===== src/rtl/regfile_dump_reader.sv =====
// Debug reader: walks a register range on a spare read port
// and streams each value out over a valid/ready handshake.
module regfile_dump_reader #(
  parameter int DATA_WIDTH = 32,
  parameter int ADDR_WIDTH = 5
) (
  input  logic                  clk,
  input  logic                  rst_n,
  input  logic                  start,
  input  logic [ADDR_WIDTH-1:0] first_reg,
  input  logic [ADDR_WIDTH-1:0] last_reg,
  output logic [ADDR_WIDTH-1:0] read_register,
  input  logic [DATA_WIDTH-1:0] read_data,
  output logic                  out_valid,
  input  logic                  out_ready,
  output logic [DATA_WIDTH-1:0] out_data,
  output logic [ADDR_WIDTH-1:0] out_index,
  output logic                  busy,
  output logic                  done
);

  typedef enum logic [1:0] {
    S_IDLE,
    S_READ,
    S_SEND,
    S_DONE
  } state_t;

  state_t                r_state;
  state_t                w_next;
  logic [ADDR_WIDTH-1:0] r_idx;
  logic [ADDR_WIDTH-1:0] r_last;
  logic                  w_xfer;
  logic                  w_at_last;

  assign w_xfer    = (r_state == S_SEND) && out_valid && out_ready;
  assign w_at_last = (r_idx == r_last);

  always_ff @(posedge clk or negedge rst_n) begin
    if (!rst_n) begin
      r_state <= S_IDLE;
    end else begin
      r_state <= w_next;
    end
  end

  always_comb begin
    w_next = r_state;
    unique case (r_state)
      S_IDLE: if (start) w_next = S_READ;
      S_READ: w_next = S_SEND;
      S_SEND: begin
        if (w_xfer) w_next = w_at_last ? S_DONE : S_READ;
      end
      S_DONE: w_next = S_IDLE;
      default: w_next = S_IDLE;
    endcase
  end

  always_ff @(posedge clk or negedge rst_n) begin
    if (!rst_n) begin
      r_idx     <= '0;
      r_last    <= '0;
      out_valid <= 1'b0;
      out_data  <= '0;
      out_index <= '0;
    end else begin
      if (r_state == S_IDLE && start) begin
        r_idx  <= first_reg;
        r_last <= last_reg;
      end
      if (r_state == S_READ) begin
        out_data  <= read_data;
        out_index <= r_idx;
        out_valid <= 1'b1;
      end
      // Index wraps modulo the register count
      if (w_xfer) begin
        out_valid <= 1'b0;
        if (!w_at_last) r_idx <= r_idx + ADDR_WIDTH'(1);
      end
    end
  end

  assign read_register = (r_state == S_IDLE) ? '0 : r_idx;
  assign busy          = (r_state != S_IDLE);
  assign done          = (r_state == S_DONE);

endmodule


===== config.mk =====
export PLATFORM = ihp-sg13g2
export DESIGN_NAME = regfile_dump_reader
export DESIGN_NICKNAME = d
export VERILOG_FILES = /design/src/rtl/regfile_dump_reader.sv
export SDC_FILE = /design/constraint.sdc
export NUM_CORES = 1
export LEC_CHECK = 0
export ABC_AREA = 1
export ABC_CLOCK_PERIOD_IN_PS = 1000
export BUFFER_PORTS_ARGS = -buffer_cell sg13g2_buf_2
export CORE_MARGIN = 24
export CORE_UTILIZATION = 40
export DETAILED_ROUTE_END_ITERATION = 8
export PLACE_DENSITY = 0.79
export SLEW_MARGIN = 0
export SYNTH_ARGS = -nofsm -noshare
export SYNTH_HDL_FRONTEND = slang
export SYNTH_SLANG_ARGS = --single-unit

===== constraint.sdc =====
create_clock -name clk -period 1 [get_ports clk]
set_input_delay 0.2 -clock clk [delete_from_list [all_inputs] [get_ports clk]]
set_output_delay 0.2 -clock clk [all_outputs]
set_load 0.005 [all_outputs]

==> flow_summary.yaml, run 1 <==
die:
  start_util_pct: 42.1
  die_w_um: 147
  core_mm2: 0.00934
  dieArea_mm2: 0.0217
  tap_cells: 0
  ios: 91
  row_count: 25
  die-height_um: 147
place:
  portBuffers: 90
  placed_area_mm2: 0.00496
  hpwlAfterDp_mm: 7.22
  globalplace.congestion: 0.558
yosys:
  avgSynthCellArea_um2: 21.4
  synth_cells: 184
  syn-num-nets: 230
  yosysWarnings: 1
  syn-cell-area_mm2: 0.00393
  synth-seq-cells: 50
  synth_cell_types: 18
  seq_area_frac_synth_pct: 62.3
run_status:
  status: "completed"
worst_setup_path:
  required_ps: 800
  worstSetupEndpointType: "primary output"
  cp-start-kind: "register"
  crit_path_max_fanout: 6
  critPathKind: "reg -> out"
  r2r_slack_ps: 60
  worstPathArrival_ps: 780
power_and_ir_drop:
  worst_ir_drop_vdd_uv: 8590
  p_leak_nw: 292
  comb_power_share_pct: 34.8
  powerDensity_mw_per_mm2: 1540
  switchingPower_mw: 2.04
  seqPwrFrac_pct: 55.6
  p_int_mw: 6.05
  sw_frac_of_total_pct: 25.3
  p_clk_share_pct: 9.6
layout:
  multi_input_area_mm2: 0.00136
  nets: 362
  num_antenna_cells: 0
  drive_above_1_share_pct: 42.8
  seq_area_mm2: 0.00246
  fillers: 513
  syn2layout_area_growth_pct: 33.4
  design_area_mm2: 0.00525
global_routing:
  metal4_usage_pct: 0
  grt.total_usage_pct: 5.48
  gr-total-overflow: 0
  grt_use_metal2_pct: 13.8
  grt_max_degree: 9
  grt_pass1_wl_mm: 12.7
  antenna_found_initial: 0
  grt_most_used_layer: "Metal2"
  grt_pass1_vias: 1763
  metal3_usage_pct: 8.70
cts:
  clk_latency_ps: 230
  numCtsBuffers: 9
  cts_tree: "done"
  cts_root_buffer: "buf_4"
  clk_pin_slew_worst_paths_ps: 50
  htree_levels: 3
  cts_num_sinks: 50
  clock_tree.buffer_depth: 2
timing:
  relSlewSlack_pct: 90.6
  tightest_slew_ps: 235
  rsz0062_at_grt: "yes"
  finalCritPeriodShare_pct: 97.7
  slew_viol_final: 0
  hold_violations: 0
  fmax_mhz: 1020
  setup_viol: 0
  drv_fanout: 0
  fin_worst_skew_ps: 6.86
  tns_ps: 0
  period_minus_slack_ps: 977
hold_path:
  hold_path_class: "in -> reg"
detailed_routing:
  ant_nets: 0
  routed-wl-metal3_mm: 3.78
  wl_mm: 8.73
  vias: 1651
  wl_metal2_mm: 4.87
  drt-initial-drc-count: 81
  drc_errors: 0
  wl_per_cell_um: 27.3
  wl_metal4_um: 80
  drt-pass1-iter-count: 4
  drt-vias-per-instance: 5.16
flow_run:
  cap_violations: 0
## metrics by stage
stage	setup WS (ps)	hold WS, ps	cells	util (%)	power [mW]
after floorplan	154	276	184	-	5.91
after global placement	60.0	284	295	53.1	7.14
after detailed placement	39.2	283	295	53.1	7.22
after CTS	6.19	136	309	55.0	8.06
after global routing	-32.9	128	320	56.1	8.58
final	22.7	141	320	56.1	8.09
## final timing paths
path,startpoint,depth (start not counted),to
max,r_state[0],4,read_register[4]
min,last_reg[0],3,r_last[0]
max reg2reg,r_state[1],8,r_idx[3]
min reg2reg,out_index[3],2,out_index[3]
max in group asynchronous,rst_n,2,r_idx[3]
min in group asynchronous,rst_n,1,r_last[1]
## synthesized netlist by cell type (all sizes together)
| cell | number | area (um^2) |
|---|---|---|
| xnor2 | 3 | 43.5 |
| inv | 12 | 81.6 |
| mux2 | 36 | 653 |
| a21oi | 3 | 27.2 |
| o21ai | 8 | 72.6 |
| nand2 | 40 | 312 |
| xor2 | 1 | 14.5 |
| buf | 6 | 58.1 |
| nand2b | 1 | 9.07 |
| nand3 | 12 | 109 |
| dfrbpq | 50 | 2450 |
| nor2 | 12 | 102 |
## metal layers
metal / share of wire [%] / vias up
Metal1: - / 915
Metal2: 56 / 720
Metal3: 43 / 16
Metal4: 0.92 / 0
Metal5: 0 / -
## layout make-up
cell class | count | area share (%)
Sequential cell | 50 | 46.9
Clock inverter | 6 | 0.623
Inverter | 12 | 1.56
Clock buffer | 9 | 2.49
Multi-Input combinational cell | 116 | 25.9
Timing Repair Buffer | 127 | 22.4
## worst max-delay path, stage by stage, from the launching register on
cell      delay, ps
dfrbpq_2        200
nor2_2          110
buf_8           110
nor2_1           30
buf_2            80
## cell usage in the layout, fill, tap and decap left out
master,n
buf_2,96
dfrbpq_1,43
mux2_1,36
nand2_1,33
buf_1,26
inv_1,13
nand3_1,12
buf_4,9
nor2_2,8
o21ai_1,8
nand2_2,7
dfrbpq_2,7
buf_8,5
nor2_1,4
inv_2,3
a21oi_1,3
xnor2_1,3
inv_4,2
xor2_1,1
nand2b_1,1
## what timing repair did
action                                  4_1_cts  5_1_grt
setup buffers                                 0       11
hold buffers                                  0        0
pin swaps                                     1        4
gates resized for setup                       4       11
endpoints found under the setup margin        6       10
## power by group through the flow
stage	Combinational, mW	Sequential (mW)	Clock (mW)
after CTS	2.76	4.50	0.807
after global placement	2.66	4.49	0
after floorplan	1.45	4.46	0
after detailed placement	2.71	4.51	0
final	2.82	4.50	0.780
after global routing	3.11	4.59	0.873
## cells by family after synthesis
| family | synth area share (%) |
|---|---|
| AOI/OAI and AO/OA | 2.54 |
| xor gates and xnor gates | 1.48 |
| and+or+nand+nor | 13.5 |
| muxes | 16.6 |
| buffers and inverters | 3.55 |
| DFF | 62.3 |
## sequential cells by signal (all words and copies together), names as in the netlist
name	flops
out_index	5
out_valid	1
out_data	32
r_state	2
r_last	5
r_idx	5
Power figures use the tool's default switching activity.
==> run 2, diff against run 1 <==
ABC_CLOCK_PERIOD_IN_PS = 900   (was 1000)
clock period = 0.9 ns   (was 1 ns; I/O delays follow)
==> flow_summary.yaml, run 2 (synthesized netlist as in run 1, its figures left out) <==
run_status:
  status: "finished with violations"
  violations: "negative setup slack"
layout:
  final_cell_mix: "buf_2, dfrbpq_1, mux2_1"
  num_antenna_cells: 0
  syn2layout_area_growth_pct: 36.7
  largest_register_ffs: 32
  design_area_mm2: 0.00538
  drive_above_1_share_pct: 46.0
  largest-register: "out_data"
  mostFrequentLayoutCell: "buf_2"
  nets: 368
cts:
  clock_tree.buffer_depth: 2
  numCtsBuffers: 9
  cts_tree: "done"
  clk_latency_ps: 230
  cts_hold_buf: 0
  cts_num_sinks: 50
  clk_pin_slew_worst_paths_ps: 50
  cts_root_buffer: "buf_4"
  htree_levels: 3
global_routing:
  antenna_found_initial: 0
  grt_max_degree: 9
  grt_pass1_vias: 1789
  grt_pass1_wl_mm: 13.1
  grt.total_usage_pct: 5.59
  gr-total-overflow: 0
timing:
  layout_setup_ws_ps: -41.7
  whs_ps: 126
  rsz0062_at_grt: "yes"
  slew_viol_final: 0
  setup_viol: 13
  fmax_mhz: 1060
  tightest_slew_ps: 200
  finalCritPeriodShare_pct: 105
  fin_worst_skew_ps: 9.23
  tns_ps: -347
  period_minus_slack_ps: 942
  relSlewSlack_pct: 92.0
  hold_violations: 0
  drv_fanout: 0
worst_setup_path:
  r2r_end: "r_idx[3]"
  cp-start-kind: "register"
  r2r_slack_ps: -40
  worstPathArrival_ps: 760
  path_common_cell: "buf_2"
  regToRegStartpoint: "r_idx[2]"
  worstPathCellList: "buf_2 > inv_1 > nor2_2 > buf_2"
  critPathKind: "reg -> out"
  slowest_delay_ps: 190
  ff2ff_path_depth: 9
  crit_slowest_cell: "dfrbpq_2"
  worstSetupEndpointType: "primary output"
  crit_path_max_fanout: 4
  required_ps: 720
detailed_routing:
  drc_errors: 0
  drt-pass1-iter-count: 4
  vias: 1676
  wl_mm: 8.96
  routed-wl-metal3_mm: 3.86
  drt-vias-per-instance: 5.14
  wl_per_cell_um: 27.5
  drt-initial-drc-count: 100
  wl_metal2_mm: 4.99
  ant_nets: 0
  wl_metal4_um: 112
place:
  portBuffers: 90
  globalplace.congestion: 0.554
  hpwlAfterDp_mm: 7.29
  placed_area_mm2: 0.00500
die:
  row_count: 25
  start_util_pct: 42.1
  dieArea_mm2: 0.0217
  ios: 91
  core_mm2: 0.00934
  tap_cells: 0
  die_w_um: 147
  die-height_um: 147
hold_path:
  worstHoldEndpoint: "r_last[0]"
  hold_path_class: "in -> reg"
  hold_depth: 3
  hp-start: "last_reg[0]"
power_and_ir_drop:
  worst_ir_drop_vdd_uv: 12600
  power.total_mw: 9.25
  p_leak_nw: 285
  powerDensity_mw_per_mm2: 1720
flow_run:
  cap_violations: 0
==> run 2: per-layer routing <==
metal | track usage [%] | vias to the layer above | part of all wire, %
Metal4 | 0 | 0 | 1.2
Metal5 | 0 | - | 0
Metal1 | - | 936 | -
Metal2 | 14.5 | 724 | 56
Metal3 | 8.54 | 16 | 43
==> run 2: power by group <==
| group | switching (mW) | internal [mW] |
|---|---|---|
| combinational | 1.45 | 1.96 |
| sequential | 0.410 | 4.57 |
| clock | 0.478 | 0.389 |
==> run 2: critical path, delay by kind of cell, from the launching register on <==
kind / cells / cell delay, ps
buffers and inverters: 3 / 260
DFF: 1 / 190
and+or+nand+nor: 1 / 90
==> run 2: final cells by class <==
type | count | area [um^2]
multi-input combinational | 116 | 1370
clock buffer | 9 | 131
clock inverter | 6 | 32.7
sequential | 50 | 2470
timing repair buffer | 133 | 1290
fill | 511 | 3970
inverter | 12 | 88.9
==> run 2: worst max path at each step <==
stage	from	end	cells after the start
floorplan	r_idx[0]	r_idx[1]	9
global placement	r_idx[1]	r_idx[2]	8
detailed placement	r_idx[1]	r_idx[3]	8
CTS	r_state[1]	read_register[2]	4
global route	r_idx[3]	read_register[3]	4
finish	r_idx[3]	read_register[3]	4
==> run 2: what timing repair did <==
item	CTS	global route
resized for setup	18	16
pin swaps	4	5
setup buffers	7	3
endpoints found under the setup margin	25	32
endpoints found under the hold margin	0	0
==> run 2: per-stage QoR <==
stage	std cells	worst slack (ps)	utilization, %
detailed placement	301	-32.2	53.6
finish	326	-41.7	57.5
global route	326	-118	57.5
floorplan	184	54.2	-
global placement	301	-3.81	53.6
CTS	323	-45.0	56.6
==> run 3, diff against run 2 <==
MAX_ROUTING_LAYER = Metal4   (was unset)
==> flow_summary.yaml, run 3 (synthesized netlist as in run 1, its figures left out) <==
die:
  start_util_pct: 42.1
  die-height_um: 147
  row_count: 25
  ios: 91
  core_mm2: 0.00934
  dieArea_mm2: 0.0217
  die_w_um: 147
  tap_cells: 0
timing:
  whs_ps: 125
  finalCritPeriodShare_pct: 105
  tightest_slew_ps: 203
  drv_fanout: 0
  fmax_mhz: 1060
  period_minus_slack_ps: 943
  hold_violations: 0
  relSlewSlack_pct: 91.9
  fin_worst_skew_ps: 9.42
  layout_setup_ws_ps: -42.8
  rsz0062_at_grt: "yes"
  slew_viol_final: 0
  setup_viol: 13
cts:
  clk_latency_ps: 230
  clock_tree.buffer_depth: 2
  cts_num_sinks: 50
  htree_levels: 3
  clk_pin_slew_worst_paths_ps: 50
  cts_tree: "done"
  cts_root_buffer: "buf_4"
  numCtsBuffers: 9
hold_path:
  hp-start: "last_reg[0]"
  hold_path_class: "in -> reg"
layout:
  final_cell_mix: "buf_2, dfrbpq_1, mux2_1"
  final_util_pct: 57.6
  syn2layout_area_growth_pct: 37.0
  largest_register_ffs: 32
  fillers: 511
  mostFrequentLayoutCell: "buf_2"
  nets: 370
  largest-register: "out_data"
  num_antenna_cells: 0
  drive_above_1_share_pct: 45.7
run_status:
  violations: "negative setup slack"
  status: "finished with violations"
worst_setup_path:
  startpoint: "r_idx[2]"
  required_ps: 1020
  regToRegStartpoint: "r_idx[2]"
  worstPathArrival_ps: 1060
  cp-start-kind: "register"
  critPathKind: "reg -> reg"
  worstPathCellList: "xnor2_1 > nand2_1 > nor2_2 > nand2_2 > nand2_2 > buf_8 > nand2_1 > nand2_1 > nand2_1"
  path_common_cell: "nand2_1"
  crit_path_max_fanout: 8
  crit_slowest_cell: "dfrbpq_2"
  cp.buffers_inverters: 1
  worstSetupEndpointType: "register"
  slowest_delay_ps: 200
  cp_top_family: "simple AND/OR/NAND/NOR gates"
detailed_routing:
  drt-initial-drc-count: 113
  drt-vias-per-instance: 5.13
  drt-pass1-iter-count: 4
  wl_mm: 8.96
  wl_per_cell_um: 27.3
  vias: 1682
  ant_nets: 0
  drc_errors: 0
global_routing:
  grt.total_usage_pct: 7.75
  grt_pass1_vias: 1799
  grt_max_degree: 9
  grt_pass1_wl_mm: 13.1
  antenna_found_initial: 0
  gr-total-overflow: 0
power_and_ir_drop:
  powerDensity_mw_per_mm2: 1720
  worst_ir_drop_vdd_uv: 13200
  p_leak_nw: 284
  power.total_mw: 9.25
place:
  hpwlAfterDp_mm: 7.29
  globalplace.congestion: 0.690
  portBuffers: 90
flow_run:
  cap_violations: 0
run 3: cell count changes in the layout (fill, tap and decap cells not counted):
| cell | previous run | this run |
|---|---|---|
| buf_1 | 25 | 27 |
| buf_2 | 96 | 97 |
| buf_4 | 14 | 13 |
run 3: cell type report:
cell class	count	area, um^2	share of cell area, %
clock inverter	6	32.7	0.606
timing repair buffer	135	1300	24.1
inverter	12	88.9	1.65
multi-input combinational	116	1370	25.4
sequential	50	2470	45.8
clock buffer	9	131	2.43
run 3: power breakdown:
part | switching (mW) | internal [mW]
clock network | 0.477 | 0.389
logic | 1.45 | 1.96
registers | 0.409 | 4.57
run 3: metal layers:
layer	GRT usage [%]	routed length [um]
Metal2	14.5	4970
Metal3	8.52	3840
Metal4	0	161
Metal5	-	0
run 3: worst paths after layout:
kind	end	slack, ps	cells after the start
min reg2reg	out_index[2]	290	2
min in group asynchronous	out_index[1]	190	1
max in group asynchronous	out_data[10]	380	3
min	r_last[0]	130	3
max reg2reg	r_idx[3]	-40	9
max	r_idx[3]	-40	9
run 3: repair_timing:
action                     CTS  global route
gates resized for setup     18            15
setup endpoints to repair   25            31
hold buffers                 0             0
pin swaps                    4             5
hold endpoints to repair     0             0
setup buffers                7             5
run 3: stage by stage:
step                area, um^2  std cells  TNS [ps]  setup WS [ps]
floorplan                 3930        184         0           54.2
global placement          5000        301     -3.81          -3.81
detailed placement        5000        301     -53.8          -32.2
CTS                       5290        323      -238          -45.0
global route              5390        328     -1410           -118
finish                    5390        328      -347          -42.8
run 3: worst min-delay path: stages:
cell     delay (ps)
buf_2            60
nor2_1           60
a21oi_1          30
